### config.mk
export PLATFORM = ihp-sg13g2
export DESIGN_NAME = vid_timing_gen
export DESIGN_NICKNAME = d
export VERILOG_FILES = /design/src/rtl/vid_timing_pkg.sv /design/src/rtl/vid_delay_line.sv /design/src/rtl/vid_timing_gen.sv
export SDC_FILE = /design/constraint.sdc
export NUM_CORES = 1
export LEC_CHECK = 0
export BUFFER_PORTS_ARGS = -buffer_cell sg13g2_buf_4
export CAP_MARGIN = 20
export CORE_UTILIZATION = 50
export DETAILED_ROUTE_END_ITERATION = 10
export PLACE_DENSITY_LB_ADDON = 0.2
export SYNTH_ARGS = -nofsm -noshare
export SYNTH_HDL_FRONTEND = slang
export SYNTH_HIERARCHICAL = 1
export SYNTH_SLANG_ARGS = --single-unit
### constraint.sdc
create_clock -name clk_i -period 3.9 [get_ports clk_i]
set_input_delay 0.195 -clock clk_i [delete_from_list [all_inputs] [get_ports clk_i]]
set_output_delay 0.195 -clock clk_i [all_outputs]
set_load 0.01 [all_outputs]
### src/rtl/vid_timing_pkg.sv
// Shared video mode description, stock mode constants and helpers for the
// raster timing generator.
package vid_timing_pkg;

  typedef struct packed {
    logic [15:0] h_active;
    logic [15:0] h_fp;
    logic [15:0] h_sync;
    logic [15:0] h_bp;
    logic [15:0] v_active;
    logic [15:0] v_fp;
    logic [15:0] v_sync;
    logic [15:0] v_bp;
    logic        hs_pol;
    logic        vs_pol;
  } vid_mode_t;

  localparam vid_mode_t MODE_640x480_60 = '{
    h_active: 16'd640, h_fp: 16'd16, h_sync: 16'd96, h_bp: 16'd48,
    v_active: 16'd480, v_fp: 16'd10, v_sync: 16'd2,  v_bp: 16'd33,
    hs_pol: 1'b0, vs_pol: 1'b0};

  localparam vid_mode_t MODE_1280x720_60 = '{
    h_active: 16'd1280, h_fp: 16'd110, h_sync: 16'd40, h_bp: 16'd220,
    v_active: 16'd720,  v_fp: 16'd5,   v_sync: 16'd5,  v_bp: 16'd20,
    hs_pol: 1'b1, vs_pol: 1'b1};

  // Sub-pixel counters only need to reach SCALE-1 <= 7.
  localparam int SUB_W = 3;

  function automatic int vid_total(input int act, input int fp, input int sync, input int bp);
    return act + fp + sync + bp;
  endfunction

endpackage

### src/rtl/vid_delay_line.sv
// Fixed-depth enabled shift register that re-times sync/DE/window flags to
// match the pixel loader's read latency.
module vid_delay_line #(
  parameter int           W       = 4,
  parameter int           DEPTH   = 1,
  parameter logic [W-1:0] RST_VAL = '0
) (
  input  logic         clk_i,
  input  logic         rst_n,
  input  logic         i_en,
  input  logic [W-1:0] i_d,
  output logic [W-1:0] o_q
);

  logic [W-1:0] r_sr [DEPTH];

  always_ff @(posedge clk_i or negedge rst_n) begin
    if (!rst_n) begin
      for (int i = 0; i < DEPTH; i++) r_sr[i] <= RST_VAL;
    end else if (i_en) begin
      r_sr[0] <= i_d;
      for (int i = 1; i < DEPTH; i++) r_sr[i] <= r_sr[i-1];
    end
  end

  assign o_q = r_sr[DEPTH-1];

endmodule

### src/rtl/vid_timing_gen.sv
// Raster timing generator with an integer-upscaled image window; issues
// per-slot loader requests and latency-matched HS/VS/DE/window flags.
module vid_timing_gen
  import vid_timing_pkg::*;
#(
  parameter int H_ACTIVE = 640,
  parameter int H_FP     = 16,
  parameter int H_SYNC   = 96,
  parameter int H_BP     = 48,
  parameter int V_ACTIVE = 480,
  parameter int V_FP     = 10,
  parameter int V_SYNC   = 2,
  parameter int V_BP     = 33,
  parameter bit HS_POL   = 1'b0,
  parameter bit VS_POL   = 1'b0,
  parameter int IMG_W    = 225,
  parameter int IMG_H    = 225,
  parameter int SCALE    = 2,
  parameter int DATA_LAT = 1,
  parameter int CW       = 12
) (
  input  logic          clk_i,
  input  logic          rst_n,
  input  logic          i_en,
  input  logic [CW-1:0] i_img_x,
  input  logic [CW-1:0] i_img_y,
  output logic          o_hs,
  output logic          o_vs,
  output logic          o_de,
  output logic          o_win,
  output logic          o_req,
  output logic [CW-1:0] o_src_x,
  output logic [CW-1:0] o_src_y,
  output logic          o_frame_start
);

  localparam int H_TOTAL = vid_total(H_ACTIVE, H_FP, H_SYNC, H_BP);
  localparam int V_TOTAL = vid_total(V_ACTIVE, V_FP, V_SYNC, V_BP);

  if (H_TOTAL >= 2**CW || V_TOTAL >= 2**CW || SCALE < 1 || SCALE > 8 ||
      DATA_LAT < 1 || DATA_LAT > 7) begin : g_bad_cfg
    $error("vid_timing_gen: unsupported CW/SCALE/DATA_LAT for this mode");
  end

  localparam logic [CW-1:0]    H_LAST = CW'(H_TOTAL - 1);
  localparam logic [CW-1:0]    V_LAST = CW'(V_TOTAL - 1);
  localparam logic [CW-1:0]    H_ACT  = CW'(H_ACTIVE);
  localparam logic [CW-1:0]    V_ACT  = CW'(V_ACTIVE);
  localparam logic [CW-1:0]    HS_BEG = CW'(H_ACTIVE + H_FP);
  localparam logic [CW-1:0]    HS_END = CW'(H_ACTIVE + H_FP + H_SYNC);
  localparam logic [CW-1:0]    VS_BEG = CW'(V_ACTIVE + V_FP);
  localparam logic [CW-1:0]    VS_END = CW'(V_ACTIVE + V_FP + V_SYNC);
  localparam logic [CW:0]      H_LIM  = (CW+1)'(H_ACTIVE);
  localparam logic [CW:0]      V_LIM  = (CW+1)'(V_ACTIVE);
  localparam logic [CW:0]      W_EXT  = (CW+1)'(IMG_W * SCALE);
  localparam logic [CW:0]      H_EXT  = (CW+1)'(IMG_H * SCALE);
  localparam logic [SUB_W-1:0] SUB_LAST = SUB_W'(SCALE - 1);

  // Widened by one bit so origin + extent can never wrap around.
  function automatic logic in_win(input logic [CW-1:0] pos, input logic [CW-1:0] org,
                                  input logic [CW:0] ext, input logic [CW:0] lim);
    logic [CW:0] p;
    logic [CW:0] o;
    p = {1'b0, pos};
    o = {1'b0, org};
    return (p >= o) && (p < o + ext) && (p < lim);
  endfunction

  logic [CW-1:0]    r_cnt_h, r_cnt_v, r_wx, r_wy, r_src_x, r_src_y, r_o_src_x, r_o_src_y;
  logic [SUB_W-1:0] r_sub_x, r_sub_y;
  logic             r_req_cur, r_req, r_fs;
  logic [CW-1:0]    w_h_n, w_v_n, w_wx, w_wy, w_src_x_n, w_src_y_n;
  logic [SUB_W-1:0] w_sub_x_n, w_sub_y_n;
  logic             w_h_wrap, w_fs_n, w_xin_n, w_yin_n, w_req_n, w_yin_c;
  logic             w_hs_c, w_vs_c, w_de_c;

  // Everything below is evaluated for the slot the counters move to next,
  // so all outputs can be registered alongside the counters.
  assign w_h_wrap = (r_cnt_h == H_LAST);
  assign w_h_n    = w_h_wrap ? '0 : r_cnt_h + 1'b1;
  assign w_v_n    = !w_h_wrap ? r_cnt_v : ((r_cnt_v == V_LAST) ? '0 : r_cnt_v + 1'b1);
  assign w_fs_n   = (w_h_n == '0) && (w_v_n == '0);
  assign w_wx     = w_fs_n ? i_img_x : r_wx;
  assign w_wy     = w_fs_n ? i_img_y : r_wy;
  assign w_xin_n  = in_win(w_h_n, w_wx, W_EXT, H_LIM);
  assign w_yin_n  = in_win(w_v_n, w_wy, H_EXT, V_LIM);
  assign w_req_n  = w_xin_n && w_yin_n;
  assign w_yin_c  = in_win(r_cnt_v, r_wy, H_EXT, V_LIM);

  always_comb begin
    w_sub_x_n = r_sub_x;
    w_src_x_n = r_src_x;
    if (w_h_n == w_wx) begin
      w_sub_x_n = '0;
      w_src_x_n = '0;
    end else if (w_xin_n) begin
      if (r_sub_x == SUB_LAST) begin
        w_sub_x_n = '0;
        w_src_x_n = r_src_x + 1'b1;
      end else begin
        w_sub_x_n = r_sub_x + 1'b1;
      end
    end
    w_sub_y_n = r_sub_y;
    w_src_y_n = r_src_y;
    if (w_fs_n) begin
      w_sub_y_n = '0;
      w_src_y_n = '0;
    end else if (w_h_wrap && w_yin_c) begin
      if (r_sub_y == SUB_LAST) begin
        w_sub_y_n = '0;
        w_src_y_n = r_src_y + 1'b1;
      end else begin
        w_sub_y_n = r_sub_y + 1'b1;
      end
    end
  end

  always_ff @(posedge clk_i or negedge rst_n) begin
    if (!rst_n) begin
      r_cnt_h   <= H_LAST;
      r_cnt_v   <= V_LAST;
      r_wx      <= '0;
      r_wy      <= '0;
      r_sub_x   <= '0;
      r_sub_y   <= '0;
      r_src_x   <= '0;
      r_src_y   <= '0;
      r_req_cur <= 1'b0;
      r_req     <= 1'b0;
      r_fs      <= 1'b0;
      r_o_src_x <= '0;
      r_o_src_y <= '0;
    end else if (i_en) begin
      r_cnt_h   <= w_h_n;
      r_cnt_v   <= w_v_n;
      r_wx      <= w_wx;
      r_wy      <= w_wy;
      r_sub_x   <= w_sub_x_n;
      r_sub_y   <= w_sub_y_n;
      r_src_x   <= w_src_x_n;
      r_src_y   <= w_src_y_n;
      r_req_cur <= w_req_n;
      r_req     <= w_req_n;
      r_fs      <= w_fs_n;
      r_o_src_x <= w_req_n ? w_src_x_n : '0;
      r_o_src_y <= w_req_n ? w_src_y_n : '0;
    end else begin
      r_req     <= 1'b0;
      r_fs      <= 1'b0;
      r_o_src_x <= '0;
      r_o_src_y <= '0;
    end
  end

  assign o_req         = r_req;
  assign o_frame_start = r_fs;
  assign o_src_x       = r_o_src_x;
  assign o_src_y       = r_o_src_y;

  // Flags of the currently presented slot; the delay line lines them up with loader data.
  assign w_hs_c = ((r_cnt_h >= HS_BEG) && (r_cnt_h < HS_END)) ? HS_POL : ~HS_POL;
  assign w_vs_c = ((r_cnt_v >= VS_BEG) && (r_cnt_v < VS_END)) ? VS_POL : ~VS_POL;
  assign w_de_c = (r_cnt_h < H_ACT) && (r_cnt_v < V_ACT);

  vid_delay_line #(
    .W       (4),
    .DEPTH   (DATA_LAT),
    .RST_VAL ({~HS_POL, ~VS_POL, 2'b00})
  ) u_dly (
    .clk_i (clk_i),
    .rst_n (rst_n),
    .i_en  (i_en),
    .i_d   ({w_hs_c, w_vs_c, w_de_c, r_req_cur}),
    .o_q   ({o_hs, o_vs, o_de, o_win})
  );

endmodule
# Yosys cells after proc, flatten, opt, wreduce, memory -nomap -nowiden
# Index checks and enable logic that the tools add are counted.
[op_classes]
add_sub_neg = 9
order_cmp = 15
eq_ne = 5
mux = 25
reduce_logical = 18
[op_table]
columns = ["op", "count"]
rows = [
  ["$mux 12", 15],
  ["$add 12x1->12 const B", 4],
  ["$lt 12x9->1 const B", 4],
  ["$add 12x9->13 const B", 3],
  ["$lt 12x13->1", 3],
  ["$ge 12x12->1", 3],
  ["$lt 12x10->1 const B", 3],
  ["$eq 12x10->1 const B", 2],
  ["$logic_not 12->1", 2],
  ["$mux 3", 6],
  ["$eq 12x12->1", 1],
  ["$ge 12x10->1 const B", 1],
  ["$ge 12x9->1 const B", 1],
  ["$logic_and 1x1->1", 12],
  ["$add 3x1->3 const B", 2],
  ["$eq 3x1->1 const B", 2],
  ["$mux 1", 4],
  ["$reduce_and 2->1", 2],
  ["$reduce_bool 2->1", 2],
]
[word_totals]
register_bits = 109

# Depth between registers and ports, before layout
# Gate-level depths: netlist of run 1.
[depth]
word_depth = 14
depth_mapped = 22
mapped_depth_nobuf = 13

# Cells and area by module
# The synthesis of run 1 kept the hierarchy.
[modules_own_cells]
columns = ["module", "instances", "cells_each", "area_each_um2", "seq_area_each_um2"]
rows = [
  ["vid_timing_gen", 1, 1121, 15354.3, 5143.8],
  ["vid_delay_line", 1, 12, 275.8, 196.0],
]

# Worst setup path before layout of run 1
# Ideal clock, no wire load.
[synth_timing]
kind = "reg-to-reg"
from = "reg r_cnt_h[0]"
to = "reg r_o_src_y[8] (netlist: o_src_y[8])"
setup_ps = 121
t_arrival_ps = 2722
slack_ps = 1057
stages_incl_launch_ff = 22
path_buffers = 8
path_cell_list = "dfrbpq_1 buf_8 or4_1 buf_1 nor4_1 buf_1 mux2_1 nor3_1 and4_1 buf_8 buf_8 mux2_1 nor4_1 a221oi_1 nor3_2 nand3b_1 buf_2 a22oi_1 buf_4 nand4_1 buf_4 nor2_2"
[synth_via]
elab_chain_len = 12
[synth_lines]
columns = ["element", "line", "text"]
rows = [
  ["from (decl)", "vid_timing_gen.sv:69", "logic [CW-1:0] r_cnt_h, r_cnt_v, r_wx, r_wy, r_src_x, r_src_y, r_o_src_x, r_o_src_y;"],
  ["from (signal assigned)", "vid_timing_gen.sv:135", "r_cnt_h <= w_h_n;"],
  ["$add 12x1->12 or $eq 12x10->1 (tied branches)", "vid_timing_gen.sv:80, vid_timing_gen.sv:79", ""],
  ["$mux 12 (on tied branches)", "vid_timing_gen.sv:80, vid_timing_gen.sv:81", ""],
  ["$logic_not 12->1", "vid_timing_gen.sv:82", "assign w_fs_n = (w_h_n == '0) && (w_v_n == '0);"],
  ["$logic_and 1x1->1", "vid_timing_gen.sv:82", ""],
  ["$mux 12 (on tied branches)", "vid_timing_gen.sv:83, vid_timing_gen.sv:84", ""],
  ["$add 12x9->13", "vid_timing_gen.sv:66", "return (p >= o) && (p < o + ext) && (p < lim);"],
  ["$lt 12x13->1", "vid_timing_gen.sv:66", ""],
  ["$logic_and 1x1->1 (2 in series)", "vid_timing_gen.sv:66", ""],
  ["$logic_and 1x1->1", "vid_timing_gen.sv:87", "assign w_req_n = w_xin_n && w_yin_n;"],
  ["$mux 12 *", "vid_timing_gen.sv:147", "r_o_src_y <= w_req_n ? w_src_y_n : '0;"],
  ["$mux 12 *", "vid_timing_gen.sv:134", "end else if (i_en) begin"],
  ["to (signal assigned)", "vid_timing_gen.sv:147", ""],
  ["to (decl)", "vid_timing_gen.sv:69", ""],
]
# Every way passes the cells marked *; elsewhere a longest branch is shown, timed or not.
# A chain may end at the register's enable or synchronous reset.

# Final worst setup path of run 1
[layout_timing]
from = "reg r_cnt_h[7]"
to = "reg r_o_src_x[11] (netlist: o_src_x[11])"
[layout_via]
elab_chain_len = 13
[layout_lines]
columns = ["element", "line", "text"]
rows = [
  ["$add 12x1->12 or $eq 12x10->1 (tied branches)", "vid_timing_gen.sv:80, vid_timing_gen.sv:79", ""],
  ["$mux 12 (on tied branches)", "vid_timing_gen.sv:80, vid_timing_gen.sv:81", ""],
  ["$logic_not 12->1", "vid_timing_gen.sv:82", ""],
  ["$logic_and 1x1->1", "vid_timing_gen.sv:82", ""],
  ["$mux 12", "vid_timing_gen.sv:83", "assign w_wx = w_fs_n ? i_img_x : r_wx;"],
  ["$add 12x9->13", "vid_timing_gen.sv:66", ""],
  ["$lt 12x13->1", "vid_timing_gen.sv:66", ""],
  ["$logic_and 1x1->1 (2 in series)", "vid_timing_gen.sv:66", ""],
  ["$mux 12", "vid_timing_gen.sv:96", "end else if (w_xin_n) begin"],
  ["$mux 12", "vid_timing_gen.sv:93", "if (w_h_n == w_wx) begin"],
  ["$mux 12 *", "vid_timing_gen.sv:146", "r_o_src_x <= w_req_n ? w_src_x_n : '0;"],
  ["$mux 12 *", "vid_timing_gen.sv:134", ""],
  ["to (signal assigned)", "vid_timing_gen.sv:146", ""],
  ["to (decl)", "vid_timing_gen.sv:69", ""],
]
# Marked as above.

==> out/metrics.yaml, run 1 <==
detailed_routing:
  drc: 0
  ant_nets: 0
  post_drt_via_cell_ratio: 6.62
  vias: 7989
  drt_iter0_drc: 478
  drt_wl_total_um: 30300
  drt-pass1-iter-count: 5
  wire_per_inst_um: 25.1
clocking:
  cts_buffers: 17
  cts_buffer_depth: 2
  htree_levels: 4
  cts-root-buf: "buf_8"
  cts.clk_slew.worst_paths_ns: 0.03
  clock_latency_ns: 0.31
  clkSinkCount: 109
  cts_tree: "built"
grt:
  grt_pass1_wl_um: 49100
  grt_pass1_vias: 8004
  grt_max_degree: 17
  grt_antenna_before_repair: 0
  grtUsageTotal_pct: 9.09
  grt_overflow: 0
sta:
  max_freq_ghz: 0.283
  setup_tns_ns: 0
  worst_pin_slew_ns: 0.442
  rsz0062_at_grt: "no"
  setup_violations: 0
  final-hold-violation-count: 0
  fin_skew_ns: 0.0139
  maxSlewViolCount: 0
  fanout_violations: 1
  min_period_ns: 3.53
  whs_ns: 0.0704
  relSlewSlack_pct: 82.4
  fin_crit_sh_pct: 90.6
synthesis:
  syn_inst: 1133
  synth_area_per_cell_um2: 13.8
  netlist_area_mm2: 0.0156
  synth_top_area_share_pct: 34.2
  synth_xor_xnor_area_share_pct: 6.69
  synth_top_flop_cell: "dfrbpq_1"
  yosys.area.top_type: "dfrbpq_1"
  synth-compound-area-share_pct: 16.6
  synth-seq-cells: 109
  synth_cell_types: 33
  synth_area_leaders: "dfrbpq_1 34%, mux2_1 6.4%, o21ai_1 5.6%"
  syn-num-nets: 1160
  yosys.area_share.simple_pct: 27.4
  synth_comb_area_leader: "simple AND/OR/NAND/NOR gates"
  yosysWarnings: 4
  ys_seq_area_share_pct: 34.2
  synthMuxAreaShare_pct: 6.38
worst_setup_path:
  end_kind: "flip-flop"
  ff2ff_path_depth: 19
  crit_chain: "buf_1 -> nand3_1 -> nor4_1 -> mux2_1 -> nor3_1 -> and4_1 -> buf_1 -> buf_2 -> buf_1 -> mux2_1 -> nor2_1 -> o21ai_1 -> a22oi_1 -> o21ai_1 -> o21ai_1 -> nand4_1 -> buf_2 -> buf_2 -> a21oi_1"
  slowest_delay_ns: 0.27
  cp_top_family: "simple AND/OR/NAND/NOR gates"
  crit_cells: 19
  crit_path_max_fanout: 8
  worstSetupPathType: "flip-flop to flip-flop"
  critical-path-slowest-cell: "mux2_1"
  start_kind: "flip-flop"
  crit_arrival_ns: 3.71
  worst_ep_required_time_ns: 4.08
  crit_buf_inv: 6
outcome:
  violations: "fanout limit"
  status: "finished, violations left"
power:
  combinationalPowerShare_pct: 24.1
  power_mw: 3.44
  p_per_area_mw_per_mm2: 202
  p_int_mw: 2.54
  p_clk_share_pct: 27.4
  switching_share_pct: 26.2
  p_seq_share_pct: 48.6
  vdd_drop_max_uv: 10600
  power_switching_mw: 0.901
  cellLeakagePower_nw: 939
die:
  dieArea_mm2: 0.0449
  die_width_um: 212
  rows: 46
  nWellTaps: 0
  fp.dieH_um: 212
  ioPinCount: 57
  fp.coreArea_mm2: 0.0306
  initial_core_util_pct: 51.0
hold_path:
  hold_depth: 3
  worstHoldPathType: "input pin to flip-flop"
layout:
  multi_input_area_mm2: 0.00892
  layout.nets: 1233
  final_util_pct: 55.5
  ff_latch_area_mm2: 0.00534
  drive_gt1_share_pct: 8.78
  antenna_cells: 0
  area_growth_syn_to_layout_pct: 8.83
  mostFrequentLayoutCell: "nand2_1"
  layout_common_cells: "111 x nand2_1, 109 x dfrbpq_1, 97 x o21ai_1"
  fillerInstances: 1724
place:
  place_hpwl_um: 23900
  gp_congestion: 0.477
  io_buffers: 56
job:
  cap_viol_max_count: 0
-- cell usage after synthesis, types with 28 or more instances --
master / count
nand4_1: 30
nor3_1: 38
nor2_1: 77
a21o_1: 34
mux2_1: 55
a221oi_1: 28
and2_1: 34
nand2_1: 111
buf_1: 68
o21ai_1: 97
dfrbpq_1: 109
xnor2_1: 58
nand3_1: 42
inv_1: 76
a21oi_1: 62
-- cell type report --
class	instances	area share (%)
Clock inverter	3	0.0960
Timing Repair Buffer	157	9.24
Inverter	76	2.43
Clock buffer	17	4.40
Sequential cell	109	31.4
Multi-Input combinational cell	845	52.4
-- worst paths after layout --
path / startpoint / to / slack, ns
max reg2reg: r_cnt_h[7] / o_src_x[11] / 0.37
min reg2reg: r_wx[9] / r_wx[9] / 0.30
max in group asynchronous: rst_n / r_wy[4] / 2.88
max: r_cnt_h[7] / o_src_x[11] / 0.37
min: i_img_y[6] / r_wy[6] / 0.07
min in group asynchronous: rst_n / o_src_x[5] / 0.09
-- sequential cells by signal, indices dropped and copies added (netlist names), 4 cells and up --
signal	cells
o_src_x	12
r_wy	12
r_cnt_v	12
o_src_y	12
r_src_y	12
u_dly/o_q	4
r_src_x	12
r_wx	12
r_cnt_h	12
-- logic make-up (layout without fill, tap and decap cells) --
| group | Yosys count | after routing |
|---|---|---|
| muxes | 55 | 55 |
| and+or+nand+nor | 469 | 469 |
| buffers and inverters | 179 | 253 |
| AOI/OAI and AO/OA | 249 | 249 |
| xor gates and xnor gates | 72 | 72 |
| DFF | 109 | 109 |
-- timing repair --
item / in CTS / in global routing
setup buffers: 0 / 3
endpoints found under the setup margin: 0 / 17
resized for setup: 0 / 1
hold buffers: 0 / 0
-- power by group through the flow --
stage	clock network (mW)	registers [mW]	logic (mW)
floorplan	0	1.65	0.683
detailed placement	0	1.69	0.813
global route	0.999	1.68	0.919
CTS	0.959	1.67	0.819
finish	0.943	1.67	0.829
global placement	0	1.68	0.814
-- worst reg2reg max path, delay by kind of cell, from the launching register on --
family | cells | stage delay, ns
buffers and inverters | 6 | 1.03
DFF | 1 | 0.26
muxes | 2 | 0.49
and+or+nand+nor | 6 | 1.05
AOI/OAI and AO/OA | 5 | 0.58
-- stage by stage --
step / cells / area (um^2) / setup slack (ns)
after floorplan: 1133 / 15600 / 1.06
after global placement: 1184 / 16200 / 0.227
after detailed placement: 1184 / 16200 / 0.163
after CTS: 1204 / 17000 / 0.182
after global routing: 1207 / 17000 / 0.00834
final: 1207 / 17000 / 0.367
-- routing by layer --
metal / routed length (um) / track usage [%] / vias to the layer above
Metal1: - / - / 4131
Metal2: 15800 / 22.6 / 3636
Metal3: 13200 / 14.4 / 216
Metal4: 1280 / 0.306 / 6
Metal5: 35 / 0 / -
No activity file was read; power rests on OpenSTA's default activity.
==> run 2, diff against run 1 <==
--- a/config.mk
+++ b/config.mk
@@ -8,6 +8,7 @@
 export BUFFER_PORTS_ARGS = -buffer_cell sg13g2_buf_4
 export CAP_MARGIN = 20
 export CORE_UTILIZATION = 50
+export CTS_BUF_LIST = sg13g2_buf_8
 export DETAILED_ROUTE_END_ITERATION = 10
 export PLACE_DENSITY_LB_ADDON = 0.2
 export SYNTH_ARGS = -nofsm -noshare
==> run 2 against run 1 <==
The flow still finishes with violations (fanout limit). Core utilization decreased by 1.0 points. Global-route usage about the same. Final cell count is 0.25% higher. Via count is essentially flat. Critical path depth stayed put. Cell area shrank 1.9%. Combinational power about the same. Clock-buffer cell count is the same. Sequential cell count stayed put. Setup slack worse by 0.024 ns. First-iteration DRC count down 9.6%.
==> out/metrics.yaml, run 2 (synthesis gave the netlist of run 1 again) <==
outcome:
  status: "finished, violations left"  # unchanged
  violations: "fanout limit"  # unchanged
sta:
  fin_crit_sh_pct: 91.2  # was 90.6%
  min_period_ns: 3.56  # was 3.53 ns
  fin_ws_ns: 0.343  # was 0.367 ns
  rsz0062_at_grt: "no"  # unchanged
  maxSlewViolCount: 0  # unchanged
  worst_pin_slew_ns: 0.437  # was 0.442 ns
  fin_skew_ns: 0.00431  # was 0.0139 ns
  relSlewSlack_pct: 82.6  # was 82.4%
  fanout_violations: 1  # unchanged
  final-hold-violation-count: 0  # unchanged
  setup_violations: 0  # unchanged
  setup_tns_ns: 0  # unchanged
  max_freq_ghz: 0.281  # was 0.283 GHz
hold_path:
  worstHoldPathType: "input pin to flip-flop"  # unchanged
  hold_depth: 3  # unchanged
  whs_endpoint: "r_wy[6]"  # unchanged
  hp-start: "i_img_y[6]"  # unchanged
power:
  p_clk_share_pct: 19.3  # was 27.4%
  p_seq_share_pct: 53.9  # was 48.6%
  power_switching_mw: 0.853  # was 0.901 mW
  combinationalPowerShare_pct: 26.7  # was 24.1%
  p_int_mw: 2.24  # was 2.54 mW
  cellLeakagePower_nw: 946  # was 939 nW
  switching_share_pct: 27.5  # was 26.2%
  p_per_area_mw_per_mm2: 186  # was 202 mW/mm^2
  vdd_drop_max_uv: 5150  # was 10600 uV
layout:
  area_growth_syn_to_layout_pct: 6.79  # was 8.83%
  layout.nets: 1236  # was 1233
  fillerInstances: 1763  # was 1724
  drive_gt1_share_pct: 8.84  # was 8.78%
  antenna_cells: 0  # unchanged
  final_cells: 1210  # was 1207
  mostFrequentLayoutCell: "nand2_1"  # unchanged
  ff_latch_area_mm2: 0.00534  # unchanged
  multi_input_area_mm2: 0.00892  # unchanged
  layout_common_cells: "111 x nand2_1, 109 x dfrbpq_1, 97 x o21ai_1"  # unchanged
grt:
  grt_max_degree: 17  # unchanged
  grt_overflow: 0  # unchanged
  grt_pass1_vias: 7986  # was 8004
  grtUsageTotal_pct: 9.07  # was 9.09%
  grt_pass1_wl_um: 49000  # was 49100 um
  grt_antenna_before_repair: 0  # unchanged
clocking:
  cts_buffer_depth: 2  # unchanged
  cts-root-buf: "buf_8"  # unchanged
  clkSinkCount: 109  # unchanged
  cts.clk_slew.worst_paths_ns: 0.03  # about the same
  hold_buffers: 0  # unchanged
  cts_buffers: 17  # unchanged
  htree_levels: 4  # unchanged
  clock_latency_ns: 0.24  # was 0.31 ns
  cts_tree: "built"  # unchanged
worst_setup_path:
  crit_cells: 19  # unchanged
  worstReg2RegStart: "r_cnt_h[7]"  # unchanged
  critical-path-slowest-cell: "dfrbpq_1"  # was mux2_1
  r2r_slack_ns: 0.34  # was 0.37 ns
  cp_top_family: "simple AND/OR/NAND/NOR gates"  # unchanged
  crit_path_max_fanout: 8  # unchanged
  slowest_delay_ns: 0.27  # about the same
  crit_buf_inv: 6  # unchanged
  crit_arrival_ns: 3.67  # was 3.71 ns
  worst_ep_required_time_ns: 4.01  # was 4.08 ns
  crit_chain: "buf_1 -> nand3_1 -> nor4_1 -> mux2_1 -> nor3_1 -> and4_1 -> buf_1 -> buf_2 -> buf_1 -> mux2_1 -> nor2_1 -> o21ai_1 -> a22oi_1 -> o21ai_1 -> o21ai_1 -> nand4_1 -> buf_2 -> buf_2 -> a21oi_1"  # unchanged
  worstSetupPathType: "flip-flop to flip-flop"  # unchanged
  ff2ff_path_depth: 19  # unchanged
  start_kind: "flip-flop"  # unchanged
  end_kind: "flip-flop"  # unchanged
  timing.rr.end: "o_src_x[11]"  # unchanged
place:
  dp_cells: 1184  # unchanged
  place_ws_ns: 0.163  # unchanged
  gp_congestion: 0.477  # unchanged
  io_buffers: 56  # unchanged
  place_hpwl_um: 23900  # unchanged
detailed_routing:
  post_drt_via_cell_ratio: 6.61  # was 6.62
  drc: 0  # unchanged
  ant_nets: 0  # unchanged
  vias: 7995  # was 7989
  drt-pass1-iter-count: 5  # unchanged
  drt_wl_total_um: 30400  # was 30300 um
  wl_metal4_um: 1340  # was 1280 um
  drt_iter0_drc: 432  # was 478
  wire_per_inst_um: 25.1  # about the same
  wl_metal3_um: 13200  # about the same
  wl_metal2_um: 15800  # about the same
die:
  fp.coreArea_mm2: 0.0306  # unchanged
  rows: 46  # unchanged
  fp.dieH_um: 212  # unchanged
  dieArea_mm2: 0.0449  # unchanged
  ioPinCount: 57  # unchanged
  initial_core_util_pct: 51.0  # unchanged
  nWellTaps: 0  # unchanged
  die_width_um: 212  # unchanged
job:
  cap_viol_max_count: 0  # unchanged
## run 2: cell types whose count changed in the layout (fill, tap and decap cells not counted), sizes merged
cell  before  now
buf      174  177
## run 2: worst min-delay path: cells and delay by family
| family | cells | cell delay (ns) |
|---|---|---|
| AOI/OAI and AO/OA | 1 | 0.04 |
| buffers and inverters | 1 | 0.07 |
| and+or+nand+nor | 1 | 0.03 |
## run 2: metal layers
layer,track usage (%),part of all wire (%),vias up
Metal1,-,-,4134
Metal2,22.7,52,3661
Metal3,14.3,43,200
Metal4,0.237,4.4,0
Metal5,0,0,-
## run 2: worst max-delay path by stage
stage                          start          end  slack, ns
after global routing      r_cnt_h[7]   o_src_x[5]       0.04
after global placement    r_cnt_h[7]   o_src_y[3]       0.23
after CTS                 r_cnt_h[7]   o_src_y[1]       0.16
final                     r_cnt_h[7]  o_src_x[11]       0.34
after detailed placement  r_cnt_h[7]   o_src_y[1]       0.16
after floorplan           r_cnt_h[0]   o_src_y[8]       1.06
## run 2: final cells by class
type,instances,share of cell area (%)
Clock inverter,3,0.0978
Timing Repair Buffer,160,9.59
Sequential cell,109,32.0
Inverter,76,2.48
Multi-Input combinational cell,845,53.4
Clock buffer,17,2.40
## run 2: power groups by stage
| stage | sequential, mW | combinational [mW] | clock [mW] |
|---|---|---|---|
| floorplan | 1.65 | 0.683 | 0 |
| global placement | 1.68 | 0.814 | 0 |
| detailed placement | 1.69 | 0.813 | 0 |
| CTS | 1.67 | 0.819 | 0.613 |
| global route | 1.68 | 0.919 | 0.651 |
| finish | 1.67 | 0.829 | 0.599 |
## run 2: through the flow
step / util (%) / area [um^2] / power, mW / hold slack (ns)
CTS: 54.3 / 16600 / 3.10 / 0.113
global placement: 53.0 / 16200 / 2.50 / 0.285
floorplan: - / 15600 / 2.33 / 0.271
finish: 54.5 / 16700 / 3.10 / 0.127
global route: 54.5 / 16700 / 3.25 / 0.113
detailed placement: 53.0 / 16200 / 2.50 / 0.294
## run 2: timing repair
action / in CTS / in global routing
gates resized for setup: 0 / 1
setup endpoints to repair: 0 / 19
setup buffers: 0 / 6
==> run 3, diff against run 2 <==
--- a/config.mk
+++ b/config.mk
@@ -7,6 +7,7 @@
 export LEC_CHECK = 0
 export BUFFER_PORTS_ARGS = -buffer_cell sg13g2_buf_4
 export CAP_MARGIN = 20
+export CORE_ASPECT_RATIO = 0.7
 export CORE_UTILIZATION = 50
 export CTS_BUF_LIST = sg13g2_buf_8
 export DETAILED_ROUTE_END_ITERATION = 10
==> run 3 against run 2 <==
The flow still finishes with violations (fanout limit). Sequential cell count unchanged. Die area up 0.44%. Largest cell class unchanged. Clock-buffer cell count unchanged. Combinational power down 2%. Final cell count down 0.41%. Cell area down 0.26%. Power up 0.25%. Critical path depth down 3. Via count down 1.3%.
==> out/metrics.yaml, run 3 (synthesis gave the netlist of run 1 again) <==
grt:
  grt_pass1_wl_um: 50300  # was 49000 um
  grt_overflow: 0  # unchanged
  grt_max_degree: 17  # unchanged
  grt_antenna_before_repair: 0  # unchanged
  grt_pass1_vias: 8021  # was 7986
  grtUsageTotal_pct: 9.10  # was 9.07%
layout:
  drive_gt1_share_pct: 8.55  # was 8.84%
  layout.nets: 1231  # was 1236
  antenna_cells: 0  # unchanged
  fillerInstances: 1734  # was 1763
  mostFrequentLayoutCell: "nand2_1"  # unchanged
  final_area_mm2: 0.0166  # was 0.0167 mm^2
  area_growth_syn_to_layout_pct: 6.51  # was 6.79%
  final_cells: 1205  # was 1210
  layout_common_cells: "111 x nand2_1, 109 x dfrbpq_1, 97 x o21ai_1"  # unchanged
  final_util_pct: 55.0  # was 54.5%
hold_path:
  hold_depth: 3  # unchanged
  worstHoldPathType: "input pin to flip-flop"  # unchanged
  hp-start: "i_img_y[6]"  # unchanged
die:
  nWellTaps: 0  # unchanged
  die_width_um: 246  # was 212 um
  dieArea_mm2: 0.0451  # was 0.0449 mm^2
  initial_core_util_pct: 51.6  # was 51.0%
  rows: 38  # was 46
  ioPinCount: 57  # unchanged
  fp.dieH_um: 183  # was 212 um
  fp.coreArea_mm2: 0.0303  # was 0.0306 mm^2
power:
  p_per_area_mw_per_mm2: 187  # was 186 mW/mm^2
  p_int_mw: 2.24  # about the same
  p_clk_share_pct: 19.9  # was 19.3%
  power_switching_mw: 0.862  # was 0.853 mW
  vdd_drop_max_uv: 5870  # was 5150 uV
  cellLeakagePower_nw: 927  # was 946 nW
  combinationalPowerShare_pct: 26.1  # was 26.7%
  switching_share_pct: 27.8  # was 27.5%
  p_seq_share_pct: 54.0  # was 53.9%
  power_mw: 3.11  # was 3.10 mW
clocking:
  cts.clk_slew.worst_paths_ns: 0.04  # was 0.03 ns
  clkSinkCount: 109  # unchanged
  htree_levels: 4  # unchanged
  cts_buffers: 17  # unchanged
  cts_resized: 0  # unchanged
  cts_tree: "built"  # unchanged
  cts_buffer_depth: 2  # unchanged
  clock_latency_ns: 0.24  # about the same
  cts-root-buf: "buf_8"  # unchanged
place:
  place_area_mm2: 0.0162  # about the same
  dp_cells: 1181  # was 1184
  gp_congestion: 0.498  # was 0.477
  io_buffers: 56  # unchanged
  place_hpwl_um: 24200  # was 23900 um
  place_ws_ns: 0.303  # was 0.163 ns
worst_setup_path:
  crit_path_max_fanout: 8  # unchanged
  startpoint: "r_cnt_h[1]"  # was r_cnt_h[7]
  crit_arrival_ns: 3.64  # was 3.67 ns
  worstReg2RegStart: "r_cnt_h[1]"  # was r_cnt_h[7]
  worstSetupPathType: "flip-flop to flip-flop"  # unchanged
  worst_ep_required_time_ns: 4.00  # was 4.01 ns
  timing.rr.end: "o_src_x[5]"  # was o_src_x[11]
  r2r_slack_ns: 0.36  # was 0.34 ns
  end_kind: "flip-flop"  # unchanged
  start_kind: "flip-flop"  # unchanged
  endpoint: "o_src_x[5]"  # was o_src_x[11]
  ff2ff_path_depth: 16  # was 19
sta:
  setup_violations: 0  # unchanged
  max_freq_ghz: 0.283  # was 0.281 GHz
  worst_pin_slew_ns: 0.443  # was 0.437 ns
  min_period_ns: 3.54  # was 3.56 ns
  final-hold-violation-count: 0  # unchanged
  fin_crit_sh_pct: 90.7  # was 91.2%
  setup_tns_ns: 0  # unchanged
  fanout_violations: 1  # unchanged
  rsz0062_at_grt: "no"  # unchanged
  whs_ns: 0.128  # was 0.127 ns
  fin_skew_ns: 0.00813  # was 0.00431 ns
  relSlewSlack_pct: 82.3  # was 82.6%
  maxSlewViolCount: 0  # unchanged
  fin_ws_ns: 0.362  # was 0.343 ns
outcome:
  violations: "fanout limit"  # unchanged
  status: "finished, violations left"  # unchanged
detailed_routing:
  drt_wl_total_um: 30400  # about the same
  drt-pass1-iter-count: 6  # was 5
  post_drt_via_cell_ratio: 6.55  # was 6.61
  ant_nets: 0  # unchanged
  wire_per_inst_um: 25.2  # was 25.1 um
  vias: 7889  # was 7995
  drc: 0  # unchanged
  drt_iter0_drc: 470  # was 432
job:
  cap_viol_max_count: 0  # unchanged
-- run 3: cell count changes in the layout (fill, tap and decap cells not counted) --
| cell | change |
|---|---|
| buf_1 | -1 |
| buf_2 | -4 |
-- run 3: how the worst min path moves through the flow --
stage | slack [ns] | end
6_report | 0.13 | r_wy[6]
5_1_grt | 0.10 | r_wy[6]
2_1_floorplan | 0.27 | u_dly/o_q[2]
4_1_cts | 0.11 | r_wy[6]
3_5_place_dp | 0.29 | r_wx[9]
3_3_place_gp | 0.29 | r_wx[0]
-- run 3: worst max-delay path: stages, from the launching register on --
cell and delay, ns:
dfrbpq_1 0.24, or4_1 0.31, nor4_1 0.22, mux2_1 0.23, nor3_1 0.15, and4_1 0.34, buf_1 0.24, buf_4 0.19
mux2_1 0.20, o21ai_1 0.12, a221oi_1 0.12, a22oi_1 0.14, o21ai_1 0.08, o21ai_1 0.24, nand4_1 0.23, buf_1 0.23
a21oi_1 0.11
-- run 3: repair_timing --
action,in CTS,in global routing
setup buffers,0,4
endpoints found under the setup margin,0,8
hold buffers,0,0
-- run 3: routing by layer --
| metal | GRT usage, % | wire [um] | up-vias |
|---|---|---|---|
| Metal5 | 0 | 75 | - |
| Metal4 | 0.108 | 742 | 6 |
| Metal3 | 15.9 | 14700 | 169 |
| Metal2 | 20.9 | 14900 | 3582 |
| Metal1 | - | - | 4132 |
-- run 3: layout make-up --
cell class                      instances  area [um^2]  area share (%)
Multi-Input combinational cell        845         8920            53.6
Sequential cell                       109         5340            32.1
Clock buffer                           17          401            2.41
Inverter                               76          414            2.48
Timing Repair Buffer                  155         1560            9.35
Clock inverter                          3         16.3          0.0981
-- run 3: power groups by stage --
stage          clock [mW]  sequential, mW  combinational (mW)
2_1_floorplan           0            1.65               0.683
3_3_place_gp            0            1.69               0.799
3_5_place_dp            0            1.69               0.797
4_1_cts             0.629            1.68               0.802
5_1_grt             0.665            1.69               0.909
6_report            0.617            1.68               0.811
